--- src/rtl/jk_reg_bank_if.sv ---
// jk_reg_bank_if: bus bundle for the JK register bank.
// The master drives write/clear/read requests and the slave (the bank) returns
// read data and sweep status.
// Optional macro JK_REG_BANK_PARITY_EN adds the rd_parity return signal.
interface jk_reg_bank_if #(
    parameter int WIDTH  = 8,
    parameter int ADDR_W = 2
);
    logic              we;
    logic [ADDR_W-1:0] addr;
    logic [WIDTH-1:0]  j;
    logic [WIDTH-1:0]  k;
    logic              clr_word;
    logic              clr_all;
    logic [ADDR_W-1:0] rd_addr;
    logic [WIDTH-1:0]  rd_data;
    logic              busy;
`ifdef JK_REG_BANK_PARITY_EN
    logic              rd_parity;

    modport master (
        output we, addr, j, k, clr_word, clr_all, rd_addr,
        input  rd_data, busy, rd_parity
    );
    modport slave (
        input  we, addr, j, k, clr_word, clr_all, rd_addr,
        output rd_data, busy, rd_parity
    );
`else
    modport master (
        output we, addr, j, k, clr_word, clr_all, rd_addr,
        input  rd_data, busy
    );
    modport slave (
        input  we, addr, j, k, clr_word, clr_all, rd_addr,
        output rd_data, busy
    );
`endif
endinterface

--- src/rtl/jk_reg_bank.sv ---
// jk_reg_bank: DEPTH words of WIDTH JK flip-flops.
// Features:
//   - Per-word JK writes.
//   - Single-word clear.
//   - Bank-wide clear sweep, one word per cycle.
//   - Registered read with read-old semantics.
// preset is asynchronous and drives every word and rd_data to all-ones.
// Optional macro JK_REG_BANK_PARITY_EN adds a registered rd_parity output.
module jk_reg_bank #(
    parameter int WIDTH  = 8,
    parameter int ADDR_W = 2
) (
    input  logic             clk,
    input  logic             preset,
    jk_reg_bank_if.slave     bus
);
    localparam int DEPTH = 2 ** ADDR_W;

    typedef enum logic {
        IDLE  = 1'b0,
        SWEEP = 1'b1
    } state_t;

    state_t                       r_state;
    logic [ADDR_W-1:0]            r_ptr;
    logic                         r_busy;
    logic [WIDTH-1:0]             r_mem [DEPTH];
    logic [WIDTH-1:0]             r_rd_data;
    logic                         w_wr_en;
    logic [DEPTH-1:0][WIDTH-1:0]  w_word_next;

    // Host writes and clears are only accepted while no sweep is running.
    assign w_wr_en = bus.we && (r_state == IDLE);

    // Next value of each word: the sweep clear wins, then clr_word, then JK.
    for (genvar gi = 0; gi < DEPTH; gi++) begin : g_word
        localparam logic [ADDR_W-1:0] LP_IDX = ADDR_W'(gi);
        logic [WIDTH-1:0] w_jk;

        // JK characteristic equation: q' = j&~q | ~k&q.
        assign w_jk = (bus.j & ~r_mem[gi]) | (~bus.k & r_mem[gi]);

        assign w_word_next[gi] =
            ((r_state == SWEEP) && (r_ptr == LP_IDX)) ? '0 :
            (w_wr_en && (bus.addr == LP_IDX))         ? (bus.clr_word ? '0 : w_jk) :
                                                        r_mem[gi];
    end

    // Sweep controller: IDLE waits for clr_all, SWEEP walks ptr across every word.
    always_ff @(posedge clk or posedge preset) begin
        if (preset) begin
            r_state <= IDLE;
            r_ptr   <= '0;
            r_busy  <= 1'b0;
        end else begin
            case (r_state)
                IDLE: begin
                    if (bus.clr_all) begin
                        r_state <= SWEEP;
                        r_ptr   <= '0;
                        r_busy  <= 1'b1;
                    end
                end
                SWEEP: begin
                    r_ptr <= r_ptr + 1'b1;
                    if (r_ptr == ADDR_W'(DEPTH - 1)) begin
                        r_state <= IDLE;
                        r_busy  <= 1'b0;
                    end
                end
                default: begin
                    r_state <= IDLE;
                    r_busy  <= 1'b0;
                end
            endcase
        end
    end

    // Word storage and registered read; the read samples the pre-update contents.
    always_ff @(posedge clk or posedge preset) begin
        if (preset) begin
            for (int i = 0; i < DEPTH; i++) begin
                r_mem[i] <= '1;
            end
            r_rd_data <= '1;
        end else begin
            r_rd_data <= r_mem[bus.rd_addr];
            for (int i = 0; i < DEPTH; i++) begin
                r_mem[i] <= w_word_next[i];
            end
        end
    end

    assign bus.rd_data = r_rd_data;
    assign bus.busy    = r_busy;

`ifdef JK_REG_BANK_PARITY_EN
    logic r_rd_parity;

    // Parity is taken from the same pre-update word as rd_data so the two stay aligned.
    always_ff @(posedge clk or posedge preset) begin
        if (preset) begin
            r_rd_parity <= (WIDTH % 2 == 1);
        end else begin
            r_rd_parity <= ^r_mem[bus.rd_addr];
        end
    end

    assign bus.rd_parity = r_rd_parity;
`endif

endmodule

--- src/flat_wrapper.sv ---
// flat-port wrapper written by rule: the top's interface ports become plain ports
module jk_reg_bank_flat 
#(
    parameter int WIDTH  = 8,
    parameter int ADDR_W = 2
)
  (clk, preset, bus_we, bus_addr, bus_j, bus_k, bus_clr_word, bus_clr_all, bus_rd_addr, bus_rd_data, bus_busy);
  jk_reg_bank_if #(.WIDTH(WIDTH), .ADDR_W(ADDR_W)) bus_i ();
  input  logic clk;
  input  logic preset;
  input wire logic [$bits(bus_i.we)-1:0] bus_we;
  input wire logic [$bits(bus_i.addr)-1:0] bus_addr;
  input wire logic [$bits(bus_i.j)-1:0] bus_j;
  input wire logic [$bits(bus_i.k)-1:0] bus_k;
  input wire logic [$bits(bus_i.clr_word)-1:0] bus_clr_word;
  input wire logic [$bits(bus_i.clr_all)-1:0] bus_clr_all;
  input wire logic [$bits(bus_i.rd_addr)-1:0] bus_rd_addr;
  output wire logic [$bits(bus_i.rd_data)-1:0] bus_rd_data;
  output wire logic [$bits(bus_i.busy)-1:0] bus_busy;
  assign bus_i.we = bus_we;
  assign bus_i.addr = bus_addr;
  assign bus_i.j = bus_j;
  assign bus_i.k = bus_k;
  assign bus_i.clr_word = bus_clr_word;
  assign bus_i.clr_all = bus_clr_all;
  assign bus_i.rd_addr = bus_rd_addr;
  assign bus_rd_data = bus_i.rd_data;
  assign bus_busy = bus_i.busy;
  jk_reg_bank #(.WIDTH(WIDTH), .ADDR_W(ADDR_W)) u_core (.clk(clk), .preset(preset), .bus(bus_i));
endmodule
--- config.mk ---
export PLATFORM = ihp-sg13g2
export DESIGN_NAME = jk_reg_bank_flat
export DESIGN_NICKNAME = d
export VERILOG_FILES = /design/src/rtl/jk_reg_bank_if.sv /design/src/rtl/jk_reg_bank.sv /design/src/flat_wrapper.sv
export SDC_FILE = /design/constraint.sdc
export NUM_CORES = 1
export LEC_CHECK = 0
export BUFFER_PORTS_ARGS = -buffer_cell sg13g2_buf_2
export CAP_MARGIN = 30
export CORE_MARGIN = 22
export CORE_UTILIZATION = 50
export DETAILED_ROUTE_END_ITERATION = 6
export PLACE_DENSITY_LB_ADDON = 0.3
export SETUP_SLACK_MARGIN = 0.3
export SLEW_MARGIN = 10
export SYNTH_ARGS = -nofsm -noshare
export SYNTH_HDL_FRONTEND = slang
export SYNTH_SLANG_ARGS = --single-unit
export TNS_END_PERCENT = 20
--- constraint.sdc ---
create_clock -name clk -period 3 [get_ports clk]
set_clock_uncertainty 0.15 [all_clocks]
set_input_delay 0.3 -clock clk [delete_from_list [all_inputs] [get_ports clk]]
set_output_delay 0.3 -clock clk [all_outputs]
set_load 0.03 [all_outputs]
==> results.ini, run 1 <==
[run_status]
status = complete, no violations

[die]
rows = 24
die_w_um = 136
dieArea_um2 = 18600
initial_core_util = 0.511
die_h_um = 136
tap_cells = 0
core_area_um2 = 8320
io_pins = 34

[yosys]
ys_types = 25
yosys.area.top_type = dfrbpq_1
synth_warnings = 1
ys_ff_latch = 44
avgSynthCellArea_um2 = 18.0
ys_top_cells_by_area = dfrbpq_1 (51%), a22oi_1 (8.2%), mux4_1 (7.2%)
syn_inst = 236
syn_nets = 261
ys_seq_area_frac = 0.507
syn_area_um2 = 4250
netlist.area_leader.share = 0.507

[clock_network]
root_buffer = buf_4
postCtsResizedCells = 0
hold_buffers = 0
cts-buffers-inserted = 9
cts_setup_buffers = 0
cts_tree = done
clk_latency_ns = 0.23
clk_pin_slew_worst_paths_ns = 0.04
cts_max_path_buffers = 2
cts.sinks = 44
htreeDepth = 3

[layout]
fin_nets = 314
final_cell_mix = dfrbpq_1 (44), buf_2 (33), a22oi_1 (32)
antenna_cells = 0
nFillCells = 454
drive_gt1_frac = 0.172
register_area_um2 = 2160
finalInstanceArea_um2 = 4720
area_delta_synth_final_pct = 11.1
layout.cells.non_filler = 291
multiInputGateArea_um2 = 1880
final_common_cell = dfrbpq_1
fin_util = 0.568

[sta]
final-max-slew-violation-count = 0
finalHoldViolCount = 0
layout_min_cycle_time_ns = 1.37
tightest_slew_ns = 0.530
rsz0062_at_grt = no
fmax_ghz = 0.731
setup_tns_ns = 0
setup_viol = 0
post-route-period-util = 0.456
drv_fanout = 0
slew_headroom = 0.789

[power]
vdd_drop_max_mv = 3.02
finalPower_mw = 1.54
power_density_nw_per_um2 = 326
p_leak_nw = 248

[global_routing]
grt_pass1_vias = 1982
grt_pass1_wl_mm = 13.3
grt_antenna_before_repair = 0
grt.total_usage = 0.0682
grt_max_degree = 9
grt.overflow.total = 0

[routing]
routedWlPerCell_um = 29.7
drtPass1Iterations = 4
wl_mm = 8.64
avgViaCountPerCell = 6.65
drc_errors = 0
vias = 1935
initialDrtViolationCount = 95
drtAntennaViolNets = 0

[worst_setup_path]
crit_type = register to register
crit_arrival_ns = 1.30
critPathLaunchType = register
cp-end-kind = register
r2r-end = u_core.r_mem[24]
crit_fanout = 8
r2r-start = u_core.r_state
r2r_setup_slack_ns = 1.63
reg2reg_depth = 4
critPathRequiredTime_ns = 2.93

[placed_design]
placed_area_um2 = 4570
portBuffers = 33
dp_hpwl_mm = 6.50
gp_congestion = 0.476
placed_cells = 278

[job]
maxCapViolCount = 0

[hold_path]
worstHoldPathType = input port to register
holdPathStages = 3
worstHoldStart = bus_clr_all
holdPathEnd = u_core.bus.busy

state kept, by name, summed over array words and instances, names as in the netlist:
register / flops
u_core.bus.busy: 1
u_core.bus.rd_data: 8
u_core.r_mem: 32
u_core.r_state: 1
u_core.r_ptr: 2
worst max path at each step:
stage	start	end	slack (ns)
floorplan	preset	u_core.bus.busy	1.57
global placement	bus_addr[1]	u_core.r_mem[12]	1.52
detailed placement	bus_addr[1]	u_core.r_mem[15]	1.47
CTS	u_core.r_state	u_core.r_mem[26]	1.66
global route	u_core.r_state	u_core.r_mem[26]	1.58
finish	u_core.r_state	u_core.r_mem[24]	1.63
metrics by stage:
stage | worst slack (ns) | hold slack [ns]
6_report | 1.63 | 0.106
2_1_floorplan | 1.57 | 0.138
3_5_place_dp | 1.47 | 0.156
4_1_cts | 1.66 | 0.0975
5_1_grt | 1.58 | 0.0862
3_3_place_gp | 1.52 | 0.141
routing by layer:
metal,routed length [µm],global-route usage,vias to the layer above
Metal1,-,-,1008
Metal2,4560,0.185,869
Metal3,3690,0.0992,55
Metal4,352,0,3
Metal5,30,0,-
area by class of cell:
| cell class | count | area share |
|---|---|---|
| Timing Repair Buffer | 56 | 0.0987 |
| Inverter | 12 | 0.0142 |
| Sequential cell | 44 | 0.456 |
| Clock buffer | 9 | 0.0276 |
| Multi-Input combinational cell | 166 | 0.399 |
| Clock inverter | 4 | 0.00461 |
Yosys cell counts (all sizes together):
cell type / number
nor2: 12
a22oi: 32
and3: 5
nor3: 2
dfrbpq: 44
nand3: 16
or2: 8
inv: 12
mux4: 8
a21o: 1
nand4: 16
nand3b: 3
a21oi: 9
buf: 14
nor2b: 19
and2: 26
o21ai: 2
nand2: 3
nand2b: 2
nor4: 2
critical path, stage by stage, from the launching register on:
cell	delay, ns
dfrbpq_1	0.19
buf_1	0.13
nand2b_2	0.15
nor4_2	0.42
a22oi_1	0.18
where the power goes:
group	switching, mW	internal [mW]
Clock	0.131	0.114
Sequential	0.0466	0.877
Combinational	0.198	0.171
Total	0.375	1.16
kinds of logic after synthesis:
kind of cell,after synthesis,synth area share
DFF,44,0.507
muxes,8,0.0717
AOI/OAI and AO/OA,44,0.108
buffers and inverters,26,0.0504
and+or+nand+nor,114,0.263
Power figures use the tool's default switching activity.
==> inputs of run 2 (changes only) <==
clock period = 1.4 ns   (was 3 ns; I/O delays follow)
==> results.ini, run 2 (synthesis gave the netlist of run 1 again) <==
[die]
io_pins = 34  ; unchanged
die_h_um = 136  ; unchanged
initial_core_util = 0.511  ; unchanged
tap_cells = 0  ; unchanged
die_w_um = 136  ; unchanged
dieArea_um2 = 18600  ; unchanged
rows = 24  ; unchanged
core_area_um2 = 8320  ; unchanged

[routing]
drtAntennaViolNets = 0  ; unchanged
drc_errors = 0  ; unchanged
wl_metal3_mm = 3.96  ; +7.3%
vias = 2105  ; +8.8%
drtPass1Iterations = 5  ; +1
routedWlPerCell_um = 28.3  ; -4.7%
wl_metal4_um = 326  ; -7.4%
wl_metal2_mm = 4.76  ; +4.4%
initialDrtViolationCount = 160  ; +68%
wl_mm = 9.06  ; +4.8%
avgViaCountPerCell = 6.58  ; -1.1%

[hold_path]
worstHoldStart = bus_j[2]
worstHoldPathType = input port to register

[placed_design]
portBuffers = 33  ; unchanged
dp_hpwl_mm = 6.63  ; +1.9%
post-place-ws_ns = 0.170  ; -1.30 ns
gp_congestion = 0.472  ; -0.90%
placed_cells = 287  ; +3.2%

[power]
p_comb_frac = 0.261  ; +0.021
vdd_drop_max_mv = 8.60  ; +190%
power_switching_uw = 832  ; +120%
p_leak_nw = 232  ; -6.5%
p_clk_frac = 0.155  ; -0.005
switching_share = 0.244  ; +0.000474
power_density_nw_per_um2 = 669  ; +110%
seqPwrFrac = 0.585  ; -0.016
p_int_mw = 2.57  ; +120%
finalPower_mw = 3.40  ; +120%

[worst_setup_path]
r2r-start = u_core.r_state
reg2reg_depth = 5  ; +1
cp-end-kind = register
critPathLaunchType = register
crit_arrival_ns = 1.10  ; -0.20 ns
critPathRequiredTime_ns = 1.36  ; -1.57 ns
r2r-end = u_core.r_mem[24]
endpoint = u_core.r_mem[24]
r2r_setup_slack_ns = 0.26  ; -1.38 ns
crit_fanout = 5  ; -3
cp-startpoint = u_core.r_state
crit_type = register to register

[layout]
antenna_cells = 0  ; unchanged
fin_nets = 343  ; +9.2%
largest_reg_flops = 32  ; unchanged
multiInputGateArea_um2 = 1890  ; +0.19%
final_cell_mix = buf_2 (43), dfrbpq_1 (43), a22oi_1 (32), buf_1 (32), and2_1 (26)
area_delta_synth_final_pct = 19.6
layout.cells.non_filler = 320  ; +10%
drive_gt1_frac = 0.213  ; +0.0407
nFillCells = 437  ; -3.7%
register_area_um2 = 2160  ; about the same
top_register = u_core.r_mem

[sta]
slew_headroom = 0.856  ; +0.0670
tightest_slew_ns = 0.362  ; -0.168 ns
setup_viol = 0  ; unchanged
drv_fanout = 0  ; unchanged
post-route-period-util = 0.817  ; +0.361
setup_tns_ns = 0  ; unchanged
final-max-slew-violation-count = 0  ; unchanged
finalHoldViolCount = 0  ; unchanged
rsz0062_at_grt = yes
layout_min_cycle_time_ns = 1.14  ; -0.223 ns
fin_ws_ns = 0.256  ; -1.38 ns
fmax_ghz = 0.874  ; +20%

[job]
maxCapViolCount = 0  ; unchanged

[clock_network]
cts.sinks = 44  ; unchanged
root_buffer = buf_4
htreeDepth = 3  ; unchanged
cts_tree = done
clk_latency_ns = 0.23  ; about the same
clk_pin_slew_worst_paths_ns = 0.05  ; about the same
cts-buffers-inserted = 9  ; unchanged
cts_max_path_buffers = 2  ; unchanged

[global_routing]
grt_antenna_before_repair = 0  ; unchanged
grt_pass1_vias = 2147  ; +8.3%
grt_max_degree = 9  ; unchanged
grt_pass1_wl_mm = 14.1  ; +6.0%
grt.total_usage = 0.0711  ; +0.00293
grt.overflow.total = 0  ; unchanged

[run_status]
status = complete, no violations

run 2: cell types whose count changed in the layout (fill, tap and decap cells not counted), moves of 5 or more:
cell           previous run  this run
buf_1                    23        32
buf_2                    33        43
dlygate4sd3_1             0         5
buf_8                     0         5
run 2: worst min path at each step:
stage / to / slack (ns) / cells after the start
6_report: u_core.r_mem[26] / 0.01 / 3
5_1_grt: u_core.r_mem[6] / 0.0008 / 3
4_1_cts: u_core.r_mem[26] / 0.001 / 3
3_5_place_dp: u_core.bus.busy / 0.14 / 2
3_3_place_gp: u_core.bus.busy / 0.15 / 2
2_1_floorplan: u_core.bus.busy / 0.09 / 2
run 2: power by group through the flow:
stage          registers [mW]  clock network (mW)  logic, mW
6_report                 1.99               0.526      0.887
5_1_grt                  2.01               0.587      0.962
4_1_cts                  1.99               0.545      0.854
3_5_place_dp             2.01                   0      0.795
3_3_place_gp             2.00                   0      0.783
2_1_floorplan            1.98                   0      0.580
run 2: critical path, stage by stage, from the launching register on:
cell and delay [ns]:
dfrbpq_2 0.20, buf_2 0.08, nand2b_2 0.12, nor4_2 0.25, buf_8 0.15, a22oi_1 0.06
run 2: layer usage:
metal	vias to the layer above	global-route usage	share of wire
Metal5	-	0	0.00088
Metal4	6	0	0.036
Metal3	68	0.105	0.44
Metal2	963	0.190	0.53
Metal1	1068	-	-
run 2: final cells by class:
| class | count | share of cell area |
|---|---|---|
| Clock buffer | 9 | 0.0257 |
| Clock inverter | 4 | 0.00428 |
| Inverter | 12 | 0.0136 |
| Multi-Input combinational cell | 166 | 0.371 |
| Sequential cell | 44 | 0.424 |
| Timing Repair Buffer | 85 | 0.162 |
run 2: through the flow:
stage                     utilization  cell area (µm²)  hold WS [ns]
after detailed placement        0.562             4680         0.143
after global placement          0.562             4680         0.146
final                           0.612             5090        0.0127
after floorplan                     -             4250        0.0894
after CTS                       0.603             5010      0.000994
after global routing            0.612             5090      0.000797
run 2: what timing repair did:
action | in CTS | in global routing
gates resized for setup | 10 | 4
pin swaps | 4 | 7
setup endpoints to repair | 29 | 32
hold endpoints to repair | 8 | 1
setup buffers | 9 | 6
hold buffers | 4 | 1
==> inputs of run 3 (changes only) <==
clock period = 0.94 ns   (was 1.4 ns; I/O delays follow)
==> results.ini, run 3 (synthesis gave the netlist of run 1 again) <==
[worst_setup_path]
crit_arrival_ns = 0.97  ; -0.13 ns
cp-end-kind = register
critPathLaunchType = register
crit_fanout = 5  ; unchanged
crit_type = register to register
critPathRequiredTime_ns = 0.90  ; -0.46 ns

[sta]
layout_min_cycle_time_ns = 1.01  ; -0.132 ns
slew_headroom = 0.926  ; +0.0700
rsz0062_at_grt = yes
finalHoldViolCount = 38  ; +38
drv_fanout = 0  ; unchanged
setup_viol = 30  ; +30
setup_tns_ns = -1.35  ; -1.35 ns
fin_ws_ns = -0.0719  ; -0.328 ns
holdWs_ns = -0.101  ; -0.114 ns
fmax_ghz = 0.988  ; +13%
final-max-slew-violation-count = 0  ; unchanged
tightest_slew_ns = 0.186  ; -0.176 ns
post-route-period-util = 1.08  ; +0.259

[layout]
top_register = u_core.r_mem
nFillCells = 440  ; +0.69%
fin_util = 0.644  ; +0.0323
drive_gt1_frac = 0.333  ; +0.121
final_common_cell = buf_2
finalInstanceArea_um2 = 5360  ; +5.3%
area_delta_synth_final_pct = 25.9
final_cell_mix = buf_2 (47), a22oi_1 (32), dfrbpq_1 (31)
fin_nets = 350  ; +2.0%
largest_reg_flops = 32  ; unchanged
layout.cells.non_filler = 327  ; +2.2%
antenna_cells = 0  ; unchanged

[die]
dieArea_um2 = 18600  ; unchanged
initial_core_util = 0.511  ; unchanged
io_pins = 34  ; unchanged
die_w_um = 136  ; unchanged
core_area_um2 = 8320  ; unchanged
tap_cells = 0  ; unchanged
rows = 24  ; unchanged
die_h_um = 136  ; unchanged

[clock_network]
clk_latency_ns = 0.23  ; about the same
cts_max_path_buffers = 2  ; unchanged
cts-buffers-inserted = 9  ; unchanged
cts.sinks = 44  ; unchanged
root_buffer = buf_4
clk_pin_slew_worst_paths_ns = 0.05  ; about the same
htreeDepth = 3  ; unchanged
cts_tree = done

[run_status]
failed_checks = hold timing, setup timing
status = complete, but fails checks

[routing]
routedWlPerCell_um = 27.2  ; -3.9%
drc_errors = 0  ; unchanged
avgViaCountPerCell = 6.30  ; -4.2%
drtPass1Iterations = 4  ; -1
drtAntennaViolNets = 0  ; unchanged
initialDrtViolationCount = 153  ; -4.4%
wl_metal4_um = 422  ; +29%
vias = 2061  ; -2.1%
wl_metal2_mm = 4.58  ; -3.9%
wl_metal3_mm = 3.87  ; -2.4%
wl_mm = 8.89  ; -1.8%

[hold_path]
worstHoldPathType = input port to register

[placed_design]
placed_cells = 309  ; +7.7%
placed_area_um2 = 4930  ; +5.4%
gp_congestion = 0.484  ; +2.6%
portBuffers = 33  ; unchanged
post-place-ws_ns = -0.0933  ; -0.263 ns
dp_hpwl_mm = 6.86  ; +3.5%

[global_routing]
grt.overflow.total = 0  ; unchanged
grt_pass1_wl_mm = 13.4  ; -4.6%
grt_antenna_before_repair = 0  ; unchanged
grt_max_degree = 9  ; unchanged
grt_pass1_vias = 2099  ; -2.2%
grt.total_usage = 0.0691  ; -0.00203

[power]
power_density_nw_per_um2 = 996  ; +49%
p_leak_nw = 221  ; -4.9%
finalPower_mw = 5.33  ; +57%
vdd_drop_max_mv = 7.87  ; -8.5%

[job]
maxCapViolCount = 0  ; unchanged

[run 3: changes by cell type in the layout (fill, tap and decap cells not counted), moves of 4 or more]
cell and change:
buf_2 +4, buf_1 -8, inv_2 +7, dfrbpq_2 +12
buf_4 +5, dlygate4sd3_1 -5, dfrbpq_1 -12, buf_8 +11
inv_1 -8
[run 3: power by group]
part           internal, mW  switching (mW)
logic                 0.870           0.686
clock network         0.364           0.420
registers              2.83           0.165
total                  4.06            1.27
[run 3: routing by layer]
layer	up-vias	part of all wire	GRT usage
Metal1	1086	-	-
Metal2	916	0.51	0.177
Metal3	57	0.43	0.107
Metal4	2	0.047	0.00131
Metal5	-	0.0027	0
[run 3: worst paths after layout]
kind | from | slack [ns] | end | cells after the start
worst max-delay path | u_core.r_state | -0.07 | u_core.r_mem[21] | 5
worst min-delay path | bus_clr_all | -0.10 | u_core.bus.busy | 3
worst max register to register | u_core.r_state | -0.07 | u_core.r_mem[21] | 5
worst min register to register | u_core.bus.busy | 0.18 | u_core.bus.busy | 2
max in group asynchronous | preset | 0.45 | u_core.r_mem[22] | 4
min in group asynchronous | preset | -0.06 | u_core.r_mem[16] | 2
[run 3: repair_timing]
action,in CTS,in global routing
endpoints found under the setup margin,53,53
pin swaps,2,8
hold endpoints to repair,40,42
gates resized for setup,40,9
setup buffers,0,5
[run 3: final cells by class]
class,instances,area (µm²),share of cell area
timing repair buffer,92,1050,0.196
multi-input combinational,166,1890,0.352
inverter,12,87.1,0.0163
clock buffer,9,131,0.0244
sequential,44,2180,0.407
clock inverter,4,21.8,0.00407
[run 3: worst max-delay path, stage by stage (launching register included)]
cell,delay (ns)
dfrbpq_2,0.21
nand3b_1,0.11
buf_4,0.09
nor3_2,0.12
buf_2,0.14
a22oi_1,0.07
